--- config.mk ---
export PLATFORM = ihp-sg13g2
export DESIGN_NAME = tetris_line_clear
export DESIGN_NICKNAME = d
export VERILOG_FILES = /design/src/rtl/tetris_pkg.sv /design/src/rtl/tetris_row_collapse.sv /design/src/rtl/tetris_line_clear.sv
export SDC_FILE = /design/constraint.sdc
export NUM_CORES = 1
export LEC_CHECK = 0
export ABC_CLOCK_PERIOD_IN_PS = 3450
export BUFFER_PORTS_ARGS = -buffer_cell sg13g2_buf_1
export CAP_MARGIN = 20
export CELL_PAD_IN_SITES_DETAIL_PLACEMENT = 0
export CELL_PAD_IN_SITES_GLOBAL_PLACEMENT = 1
export CORE_MARGIN = 20
export CORE_UTILIZATION = 39
export DETAILED_ROUTE_END_ITERATION = 7
export PLACE_DENSITY_LB_ADDON = 0.1
export SLEW_MARGIN = 20
export SYNTH_ARGS = -nofsm -noshare
export SYNTH_HDL_FRONTEND = slang
export SYNTH_HIERARCHICAL = 1
export SYNTH_SLANG_ARGS = --single-unit
--- constraint.sdc ---
create_clock -name Clk -period 3.45 [get_ports Clk]
set_clock_uncertainty 0.15 [all_clocks]
set_input_delay 0 -clock Clk [delete_from_list [all_inputs] [get_ports Clk]]
set_output_delay 0 -clock Clk [all_outputs]
set_load 0.005 [all_outputs]
--- src/rtl/tetris_pkg.sv ---
// Shared definitions for the tetris line-clear block: default board size,
// one-hot state encoding and the lines-to-points table.
package tetris_pkg;

    localparam int ROWS_DEF = 16;
    localparam int COLS_DEF = 10;

    typedef enum logic [2:0] {
        ST_IDLE = 3'b001,
        ST_SCAN = 3'b010,
        ST_DONE = 3'b100
    } state_t;

    // Points awarded for the number of rows removed in one pass.
    function automatic logic [3:0] pts(input int unsigned n);
        logic [3:0] p;
        if (n == 0)      p = 4'd0;
        else if (n == 1) p = 4'd1;
        else if (n == 2) p = 4'd3;
        else if (n == 3) p = 4'd5;
        else             p = 4'd8;
        return p;
    endfunction

endpackage

--- src/rtl/tetris_row_collapse.sv ---
// Combinational row removal: drops the selected row, shifts every row above
// it down by one and fills the top row with zeros. Also flags whether the
// selected row is completely occupied.
module tetris_row_collapse
    import tetris_pkg::*;
#(
    parameter int ROWS = ROWS_DEF,
    parameter int COLS = COLS_DEF,
    parameter int PW   = $clog2(ROWS)
) (
    input  logic [ROWS*COLS-1:0] board_in,
    input  logic [PW-1:0]        row,
    output logic [ROWS*COLS-1:0] board_out,
    output logic                 row_full
);

    // Rows below the removed row stay; the removed row and those above take the row above.
    always_comb begin
        board_out = '0;
        row_full  = &board_in[row*COLS +: COLS];
        for (int r = 0; r < ROWS; r++) begin
            if (PW'(r) > row) begin
                board_out[r*COLS +: COLS] = board_in[r*COLS +: COLS];
            end else if (r != 0) begin
                board_out[r*COLS +: COLS] = board_in[(r-1)*COLS +: COLS];
            end
        end
    end

endmodule

--- src/rtl/tetris_line_clear.sv ---
// Line-clear engine: captures the playfield on Start, walks rows bottom-up
// one per cycle, removes full rows (rescanning the same index after each
// removal), then updates a saturating score and waits for Ack.
module tetris_line_clear
    import tetris_pkg::*;
#(
    parameter int  ROWS    = ROWS_DEF,
    parameter int  COLS    = COLS_DEF,
    parameter int  SCORE_W = 16,
    localparam int LW      = $clog2(ROWS+1)
) (
    input  logic                 Clk,
    input  logic                 Reset_n,
    input  logic                 Start,
    input  logic                 Ack,
    input  logic [ROWS*COLS-1:0] Blocks_in,
    output logic [ROWS*COLS-1:0] Blocks_out,
    output logic [LW-1:0]        Lines,
    output logic [SCORE_W-1:0]   Score,
    output logic                 q_Idle,
    output logic                 q_Scan,
    output logic                 q_Done
);

    localparam int PW = $clog2(ROWS);

    state_t                 state_q, state_d;
    logic [ROWS*COLS-1:0]   board_q, board_d;
    logic [LW-1:0]          lines_q, lines_d;
    logic [SCORE_W-1:0]     score_q, score_d;
    logic [PW-1:0]          ptr_q, ptr_d;
    logic [ROWS*COLS-1:0]   collapsed;
    logic                   row_full;

    // Score accumulation clamps at all-ones instead of wrapping.
    function automatic logic [SCORE_W-1:0] sat_add(input logic [SCORE_W-1:0] s,
                                                   input logic [3:0] p);
        logic [SCORE_W:0] sum;
        sum = {1'b0, s} + {{(SCORE_W-3){1'b0}}, p};
        return sum[SCORE_W] ? {SCORE_W{1'b1}} : sum[SCORE_W-1:0];
    endfunction

    tetris_row_collapse #(
        .ROWS (ROWS),
        .COLS (COLS),
        .PW   (PW)
    ) u_collapse (
        .board_in  (board_q),
        .row       (ptr_q),
        .board_out (collapsed),
        .row_full  (row_full)
    );

    // State register.
    always_ff @(posedge Clk or negedge Reset_n) begin
        if (!Reset_n) state_q <= ST_IDLE;
        else          state_q <= state_d;
    end

    // Next-state: leave SCAN only once row 0 has been examined and kept.
    always_comb begin
        state_d = state_q;
        unique case (state_q)
            ST_IDLE: if (Start) state_d = ST_SCAN;
            ST_SCAN: if (!row_full && ptr_q == '0) state_d = ST_DONE;
            ST_DONE: if (Ack) state_d = ST_IDLE;
            default: state_d = ST_IDLE;
        endcase
    end

    // Datapath next values: capture, collapse/step, and final scoring.
    always_comb begin
        board_d = board_q;
        lines_d = lines_q;
        score_d = score_q;
        ptr_d   = ptr_q;
        unique case (state_q)
            ST_IDLE: begin
                if (Start) begin
                    board_d = Blocks_in;
                    lines_d = '0;
                    ptr_d   = PW'(ROWS-1);
                end
            end
            ST_SCAN: begin
                if (row_full) begin
                    board_d = collapsed;
                    lines_d = lines_q + LW'(1);
                end else if (ptr_q == '0) begin
                    score_d = sat_add(score_q, pts(32'(lines_q)));
                end else begin
                    ptr_d = ptr_q - PW'(1);
                end
            end
            default: ;
        endcase
    end

    // Datapath registers.
    always_ff @(posedge Clk or negedge Reset_n) begin
        if (!Reset_n) begin
            board_q <= '0;
            lines_q <= '0;
            score_q <= '0;
            ptr_q   <= PW'(ROWS-1);
        end else begin
            board_q <= board_d;
            lines_q <= lines_d;
            score_q <= score_d;
            ptr_q   <= ptr_d;
        end
    end

    // Outputs come straight from registers.
    always_comb begin
        q_Idle     = (state_q == ST_IDLE);
        q_Scan     = (state_q == ST_SCAN);
        q_Done     = (state_q == ST_DONE);
        Blocks_out = board_q;
        Lines      = lines_q;
        Score      = score_q;
    end

endmodule

==> metrics.txt, run 1 <==
status finished with violations; failing checks max-fanout violations; drt total wl 64,760 µm; Post-Layout Cell Count 1,651; Tmin final 3.023 ns; CTS resizes 0; DR WL Metal4 1197 µm; Root Driver buf_8; top routing layer used Metal4; Synth top area share 40.98%; commonest non-fill, non-tap cell in the layout mux2_1; H-tree Lvls 5; Synth Register Bits 188; Yosys top cell by area mux2_1; die area 80,470 µm²; worst min path class input port to flip-flop; gr usage total 10.40%; register area 9210 µm²; max_cap viols 0; startpoint class of the critical path flip-flop; Initial Util 39.95%; antenna fix cells 0; vias after detailed routing 10,140; GRT Residual Overflow 0; Cells after Synth 1,044; Slew @ Worst Pin 0.4993 ns; Worst-Skew Late Latency 0.38 ns; global-route wire length before repair 93,390 µm; Crit Path Max Fanout 8; largest net degree at the start of global routing 17; Fmax 330.8 MHz; Multi-input gate area 12,210 µm²; placed insts 1,435; Total Negative Setup Slacks 0 ns; Hold Violations, Final 0; Leak Pwr 2015 nW; Ports 348; CP Data Required Time 3.56 ns; Vias per Instance 6.142; RSZ-0062 raised after global routing false; chip width 283.7 µm; max_slew headroom 80.09%; # port buffers 347; setup bufs post-CTS 0; Layout Nets 1,813; Power Density 389.5 nW/µm²; CP arrival 3.13 ns; yosys warns 4; WS Path Type flip-flop to flip-flop; Layout area overhead 26.75%; initial antenna violation count 0; Metal2 wire length 33,730 µm; CP endpoint kind flip-flop; Clock Path Buffers 3; Distinct cells, synth 38; core box area 57,950 µm²; layout cell share with drive strength beyond 1 4.785%; most frequent cells in the layout mux2_1 (523), buf_1 (468), dfrbpq_1 (188); synthesized cell area 23,160 µm²; sequential area share after synthesis 39.78%; total of fill cells in the finished design 3,211; Max Slew Vio Count 0; clock transition at the registers of the reported paths 0.03 ns; max-fanout violation count 1; DRC violations left 0; Die Span Y 283.7 µm; # setup viols final 0; post-detail-place hpwl 51,690 µm; cts hold-fix bufs 163; tap cells 0; Syn Area/Cell 22.18 µm²; Routed Antenna Nets 0; cts bufs inserted 49; crit share post-route 87.62%; worst vdd ir 4.093 mV; mean routed wirelength per cell 39.22 µm; CTS tree built; gpl congestion 0.5724; drt first pass iters 4; main area contributors after synthesis mux2_1 (41%), dfrbpq_1 (40%), mux4_1 (3.3%); WL Metal3 29,820 µm; vias in the first global route 11,310; CTS Sinks 188; row count 63; initial DRC count 387
-- flip-flops by register name, indices dropped and copies added, names as in the netlist --
signal and cells:
ptr_q 4, state_q 3, Lines 5, Blocks_out 160, Score 16
-- power breakdown --
| part | internal (W) | switching (W) |
|---|---|---|
| Sequential | 0.00428 | 0.00101 |
| Clock | 0.00138 | 0.000725 |
| Combinational | 0.00244 | 0.00159 |
| Total | 0.00810 | 0.00333 |
-- through the flow --
| stage | hold slack, ns | total power [W] | area [µm²] | utilization (%) | worst slack, ns |
|---|---|---|---|---|---|
| 5_1_grt | 0.01646 | 0.01205 | 29350 | 50.64 | 0.1990 |
| 3_3_place_gp | 0.06619 | 0.009299 | 25160 | 43.42 | 0.4009 |
| 3_5_place_dp | 0.05084 | 0.009292 | 25160 | 43.42 | 0.4233 |
| 4_1_cts | 0.01299 | 0.01154 | 29350 | 50.64 | 0.4085 |
| 2_1_floorplan | -0.06867 | 0.007839 | 23220 | - | 1.290 |
| 6_report | 0.03534 | 0.01143 | 29350 | 50.64 | 0.4270 |
-- logic make-up (layout without fill, tap and decap cells) --
group	count (synthesis)	count (layout)	share of synthesized area [%]
AOI/OAI and AO/OA	60	60	2.652
other	1	10	0.03134
buffers and inverters	118	716	7.444
xor gates and xnor gates	2	2	0.1254
and+or+nand+nor	132	132	5.697
DFF	188	188	39.78
muxes	543	543	44.27
-- per-layer routing --
metal	global-route usage (%)	vias to the layer above
Metal5	0	-
Metal1	-	5210
Metal3	17.11	145
Metal2	25.25	4785
Metal4	0.05885	0
-- cells in the mapped netlist --
cell type / n
xor2_1: 1
and3_1: 2
buf_16: 11
buf_1: 20
nor3_2: 5
or2_1: 5
and2_1: 9
buf_4: 15
nand4_1: 6
or3_1: 8
xnor2_1: 1
nand2_2: 1
mux2_1: 523
a21oi_1: 11
a22oi_1: 25
a21o_1: 4
nor4_2: 4
or4_1: 2
nor2_2: 4
nor2b_2: 2
inv_1: 18
tielo: 1
nand2_1: 24
nor2_1: 14
o21ai_1: 18
mux4_1: 20
nand3_1: 22
inv_2: 1
buf_2: 34
nor3_1: 3
nor4_1: 6
nand3b_1: 2
buf_8: 19
and4_1: 2
dfrbpq_1: 188
nor2b_1: 5
a221oi_1: 2
nand2b_1: 6
-- path summary, 6_finish.rpt --
kind | startpoint | slack, ns | cells after the start | endpoint
setup / recovery | ptr_q[1] | 0.43 | 16 | Blocks_out[121]
hold / removal | Ack | 0.04 | 3 | state_q[2]
setup reg to reg | ptr_q[1] | 0.43 | 16 | Blocks_out[121]
hold reg to reg | ptr_q[3] | 0.17 | 2 | ptr_q[3]
max in group asynchronous | Reset_n | 1.93 | 6 | Blocks_out[32]
min in group asynchronous | Reset_n | 0.26 | 2 | Blocks_out[72]
-- critical path, cell delays in order (launching register included) --
cell      delay (ns)
dfrbpq_1        0.20
inv_1           0.16
buf_1           0.18
buf_2           0.18
buf_1           0.25
mux4_1          0.17
nand2_1         0.07
nand3_1         0.08
nor2_1          0.05
nor4_1          0.15
and4_1          0.23
nand3_1         0.13
nand2_1         0.21
buf_4           0.20
buf_1           0.12
buf_1           0.17
mux2_1          0.19
-- cell type report --
cell class,instances,area share (%)
Clock inverter,4,0.07418
Multi-Input combinational cell,737,41.62
Clock buffer,49,5.125
Sequential cell,188,31.38
Inverter,19,0.3586
Timing Repair Buffer,644,21.20
Tie cell,10,0.2473
No activity file was read; power rests on OpenSTA's default activity.
==> inputs of run 2 (changes only) <==
CTS_BUF_LIST = sg13g2_buf_4 sg13g2_buf_8   (was unset)
==> metrics.txt, run 2 (synthesis gave the netlist of run 1 again) <==
CTS resizes 0 (unchanged); crit share post-route 87.33% (-0.30 points); cts hold-fix bufs 163 (unchanged); clock transition at the registers of the reported paths 0.03 ns (about the same); WS Path Type flip-flop to flip-flop; initial DRC count 389 (+0.52%); CTS Sinks 188 (unchanged); status finished with violations; total of fill cells in the finished design 3,240 (+0.90%); max_slew headroom 79.95% (-0.14 points); total power draw 0.01105 W (-3.3%); Leak Pwr 2025 nW (+0.51%); # port buffers 347 (unchanged); worst min path class input port to flip-flop; tap cells 0 (unchanged); Max Slew Vio Count 0 (unchanged); global-route wire length before repair 93,360 µm (about the same); Hold Violations, Final 0 (unchanged); max reg flops 160 (unchanged); core box area 57,950 µm² (unchanged); most frequent cells in the layout mux2_1 (523), buf_1 (468), dfrbpq_1 (188); Clock Path Buffers 3 (unchanged); cts bufs inserted 49 (unchanged); commonest non-fill, non-tap cell in the layout mux2_1; Routed Antenna Nets 0 (unchanged); gr usage total 10.39% (about the same); # setup viols final 0 (unchanged); drt first pass iters 4 (unchanged); Slew @ Worst Pin 0.5028 ns (+0.003592 ns); CP Data Required Time 3.49 ns (-0.07 ns); Tmin final 3.013 ns (-0.01018 ns); worst vdd ir 3.599 mV (-12%); largest net degree at the start of global routing 17 (unchanged); Fmax 331.9 MHz (+0.34%); Die Span Y 283.7 µm (unchanged); RSZ-0062 raised after global routing false; Initial Util 39.95% (unchanged); startpoint class of the critical path flip-flop; vias after detailed routing 10,150 (+0.089%); drt total wl 64,720 µm (about the same); CTS tree built; row count 63 (unchanged); Total Negative Setup Slacks 0 ns (unchanged); CP endpoint kind flip-flop; CP arrival 3.05 ns (-0.08 ns); Root Driver buf_8; H-tree Lvls 5 (unchanged); Ports 348 (unchanged); max-fanout violation count 1 (unchanged); final core occ 50.04% (-0.60 points); mean routed wirelength per cell 39.20 µm (about the same); Layout Nets 1,813 (unchanged); setup bufs post-CTS 0 (unchanged); chip width 283.7 µm (unchanged); vias in the first global route 11,300 (-0.035%); Vias per Instance 6.147 (about the same); Power Density 381.0 nW/µm² (-2.2%); final setup margin 0.4372 ns (+0.01018 ns); die area 80,470 µm² (unchanged); Worst-Skew Late Latency 0.31 ns (-0.07 ns); max_cap viols 0 (unchanged); GRT Residual Overflow 0 (unchanged); post-detail-place hpwl 51,690 µm (unchanged); gpl congestion 0.5724 (unchanged); failing checks max-fanout violations; layout cell share with drive strength beyond 1 4.785% (unchanged); DRC violations left 0 (unchanged); initial antenna violation count 0 (unchanged); Layout area overhead 25.25%; antenna fix cells 0 (unchanged); Crit Path Max Fanout 8 (unchanged); pre-CTS setup slack 0.4233 ns (unchanged)
## run 2: cell count changes in the layout (fill, tap and decap cells not counted)
cell    previous run  this run
buf_16            16         0
buf_8             35        51
## run 2: critical path, stage by stage, from the launching register on
cell and delay (ns):
dfrbpq_1 0.22, inv_1 0.24, buf_8 0.16, buf_2 0.19, buf_2 0.22, mux4_1 0.26, nor2_1 0.06, nor4_1 0.12
and4_1 0.23, nand3_1 0.13, nand2_1 0.21, buf_4 0.20, buf_1 0.12, buf_1 0.17, mux2_1 0.19
## run 2: layout make-up
class                      count  area [µm²]  area share (%)
timing repair buffer         644        6222           21.45
inverter                      19       105.2          0.3629
tie                           10       72.58          0.2502
sequential                   188        9210           31.76
multi-input combinational    737       12210           42.12
clock buffer                  49        1156           3.985
clock inverter                 4       21.77         0.07507
## run 2: per-layer routing
metal | wire length, µm | vias up | GRT usage [%]
Metal5 | 0 | - | 0
Metal4 | 864 | 0 | 0.05885
Metal3 | 29820 | 123 | 17.08
Metal2 | 34040 | 4814 | 25.25
Metal1 | - | 5212 | -
## run 2: path summary, 6_finish.rpt
| kind | from | end | slack [ns] | cells after the start |
|---|---|---|---|---|
| setup / recovery | ptr_q[0] | Blocks_out[123] | 0.44 | 14 |
| hold / removal | Ack | state_q[2] | 0.10 | 3 |
| setup reg to reg | ptr_q[0] | Blocks_out[123] | 0.44 | 14 |
| hold reg to reg | ptr_q[3] | ptr_q[3] | 0.18 | 2 |
| max in group asynchronous | Reset_n | Blocks_out[32] | 1.87 | 6 |
| min in group asynchronous | Reset_n | Blocks_out[72] | 0.32 | 2 |
## run 2: power breakdown
group	total, W	internal, W	switching [W]
clock network	0.00172	0.00105	0.000673
logic	0.00403	0.00244	0.00159
registers	0.00530	0.00428	0.00101
total	0.0110	0.00777	0.00328
## run 2: stage by stage
step | hold slack (ns) | cells | area, µm²
2_1_floorplan | -0.06867 | 1053 | 23220
3_3_place_gp | 0.06619 | 1435 | 25160
3_5_place_dp | 0.05084 | 1435 | 25160
4_1_cts | 0.07868 | 1651 | 29000
5_1_grt | 0.08102 | 1651 | 29000
6_report | 0.1004 | 1651 | 29000
==> inputs of run 3 (changes only) <==
CORE_ASPECT_RATIO = 1.75   (was unset)
SLEW_MARGIN = unset   (was 20)
==> metrics.txt, run 3 (synthesis gave the netlist of run 1 again) <==
status finished with violations; failing checks max-fanout violations; CTS resizes 0 (unchanged); initial antenna violation count 0 (unchanged); setup bufs post-CTS 0 (unchanged); core box area 58,370 µm² (+0.72%); placed insts 1,436 (+0.070%); vias after detailed routing 10,110 (-0.34%); worst hold path depth 3 (unchanged); max reg flops 160 (unchanged); CP Cell Sequence inv_1, buf_1, buf_1, mux2_1, a22oi_1, nand3_1, nand4_1, a22oi_1, and4_1, buf_1, or3_1, buf_1, nor4_1, mux2_1; critical path buffer and inverter count 5 (-2); # port buffers 347 (unchanged); Crit Path Max Fanout 8 (unchanged); WS Path Type flip-flop to flip-flop; Clock Path Buffers 3 (unchanged); crit share post-route 90.76% (+3.4 points); post-detail-place hpwl 53,390 µm (+3.3%); Tmin final 3.131 ns (+0.1185 ns); CP arrival 3.18 ns (+0.13 ns); Layout Nets 1,814 (+0.055%); die area 81,230 µm² (+0.96%); Worst-Skew Late Latency 0.32 ns (about the same); vias in the first global route 11,240 (-0.57%); Worst Hold End state_q[2]; Post-Layout Cell Count 1,652 (+0.061%); cts hold-fix bufs 163 (unchanged); Die Span Y 362.3 µm (+28%); Routed Antenna Nets 0 (unchanged); critical hold path startpoint Ack; Layout area overhead 25.36% (about the same); max_slew headroom 77.20% (-2.7 points); startpoint class of the critical path flip-flop; Hold Violations, Final 0 (unchanged); Design Area, Final 29,030 µm² (about the same); clock transition at the registers of the reported paths 0.03 ns (about the same); global-route wire length before repair 94,620 µm (+1.3%); Root Driver buf_8; slowest stage cell, crit path buf_1; CP Data Required Time 3.50 ns (about the same); CP endpoint kind flip-flop; worst reg2reg startpoint ptr_q[0]; Slew @ Worst Pin 0.5716 ns (+0.06877 ns); RSZ-0062 raised after global routing false; H-tree Lvls 5 (unchanged); worst min path class input port to flip-flop; Total Negative Setup Slacks 0 ns (unchanged); row count 84 (+33%); drt first pass iters 4 (unchanged); most frequent cells in the layout mux2_1 (523), buf_1 (464), dfrbpq_1 (188); drt total wl 66,090 µm (+2.1%); initial DRC count 453 (+16%); worst hold slack 0.08136 ns (-0.01905 ns); critical path's most frequent cell buf_1; cts bufs inserted 49 (unchanged); tap cells 0 (unchanged); gpl congestion 0.5967 (+4.2%); CP delay by family, top buffers and inverters; GRT Residual Overflow 0 (unchanged); max-fanout violation count 1 (unchanged); gr usage total 10.71% (+0.32 points); Ports 348 (unchanged); worst vdd ir 3.549 mV (-1.4%); Power Density 380.6 nW/µm² (about the same); # setup viols final 0 (unchanged); max incr delay on CP 0.29 ns (+0.03 ns); layout cell share with drive strength beyond 1 5.085% (+0.30 points); flop2flop setup slack 0.32 ns (-0.12 ns); largest net degree at the start of global routing 17 (unchanged); max_cap viols 0 (unchanged); commonest non-fill, non-tap cell in the layout mux2_1; CTS tree built; Fmax 319.4 MHz (-3.8%); Vias per Instance 6.122 (-0.41%); CTS Sinks 188 (unchanged); worst r2r dst Score[6]; Initial Util 39.67% (-0.29 points); DRC violations left 0 (unchanged); Leak Pwr 2056 nW (+1.5%); Placed Area 25,190 µm² (+0.10%); mean routed wirelength per cell 40.01 µm (+2.1%); Max Slew Vio Count 0 (unchanged); antenna fix cells 0 (unchanged); Reg2Reg Depth 14 (unchanged); chip width 224.2 µm (-21%)
run 3: worst max path at each step:
stage          cells past startpoint  slack, ns  startpoint        endpoint
6_report                          14       0.32    ptr_q[0]        Score[6]
5_1_grt                           15        0.1    ptr_q[0]  Blocks_out[91]
4_1_cts                           14       0.33    ptr_q[0]  Blocks_out[19]
3_5_place_dp                      14       0.33    ptr_q[0]  Blocks_out[19]
3_3_place_gp                      14       0.37    ptr_q[0]        Score[6]
2_1_floorplan                     18       1.29    ptr_q[0]  Blocks_out[10]
run 3: area by class of cell:
| class | count | area, µm² |
|---|---|---|
| Fill cell | 3258 | 29350 |
| Multi-Input combinational cell | 737 | 12210 |
| Sequential cell | 188 | 9210 |
| Timing Repair Buffer | 645 | 6247 |
| Clock buffer | 49 | 1156 |
| Inverter | 19 | 105.2 |
| Tie cell | 10 | 72.58 |
| Clock inverter | 4 | 21.77 |
run 3: stage by stage:
step	utilization, %	total power, W	worst slack, ns
3_5_place_dp	43.15	0.009333	0.3346
3_3_place_gp	43.15	0.009333	0.3732
5_1_grt	49.73	0.01165	0.09989
6_report	49.73	0.01105	0.3187
4_1_cts	49.73	0.01115	0.3252
2_1_floorplan	-	0.007839	1.290
run 3: power by group:
| group | switching [W] | internal, W | total (W) |
|---|---|---|---|
| Sequential | 0.000978 | 0.00428 | 0.00526 |
| Clock | 0.000634 | 0.00104 | 0.00168 |
| Combinational | 0.00165 | 0.00246 | 0.00411 |
run 3: routing by layer:
metal	share of wire, %	routed length [µm]	global-route usage (%)	vias up
Metal3	46	30220	17.25	102
Metal5	0	0	0	-
Metal1	-	-	-	5230
Metal2	53	34870	26.54	4782
Metal4	1.5	1005	0	0
run 3: tightest hold or removal path, stage by stage:
cell and delay, ns:
dlygate4sd3_1 0.36, buf_1 0.09, o21ai_1 0.06
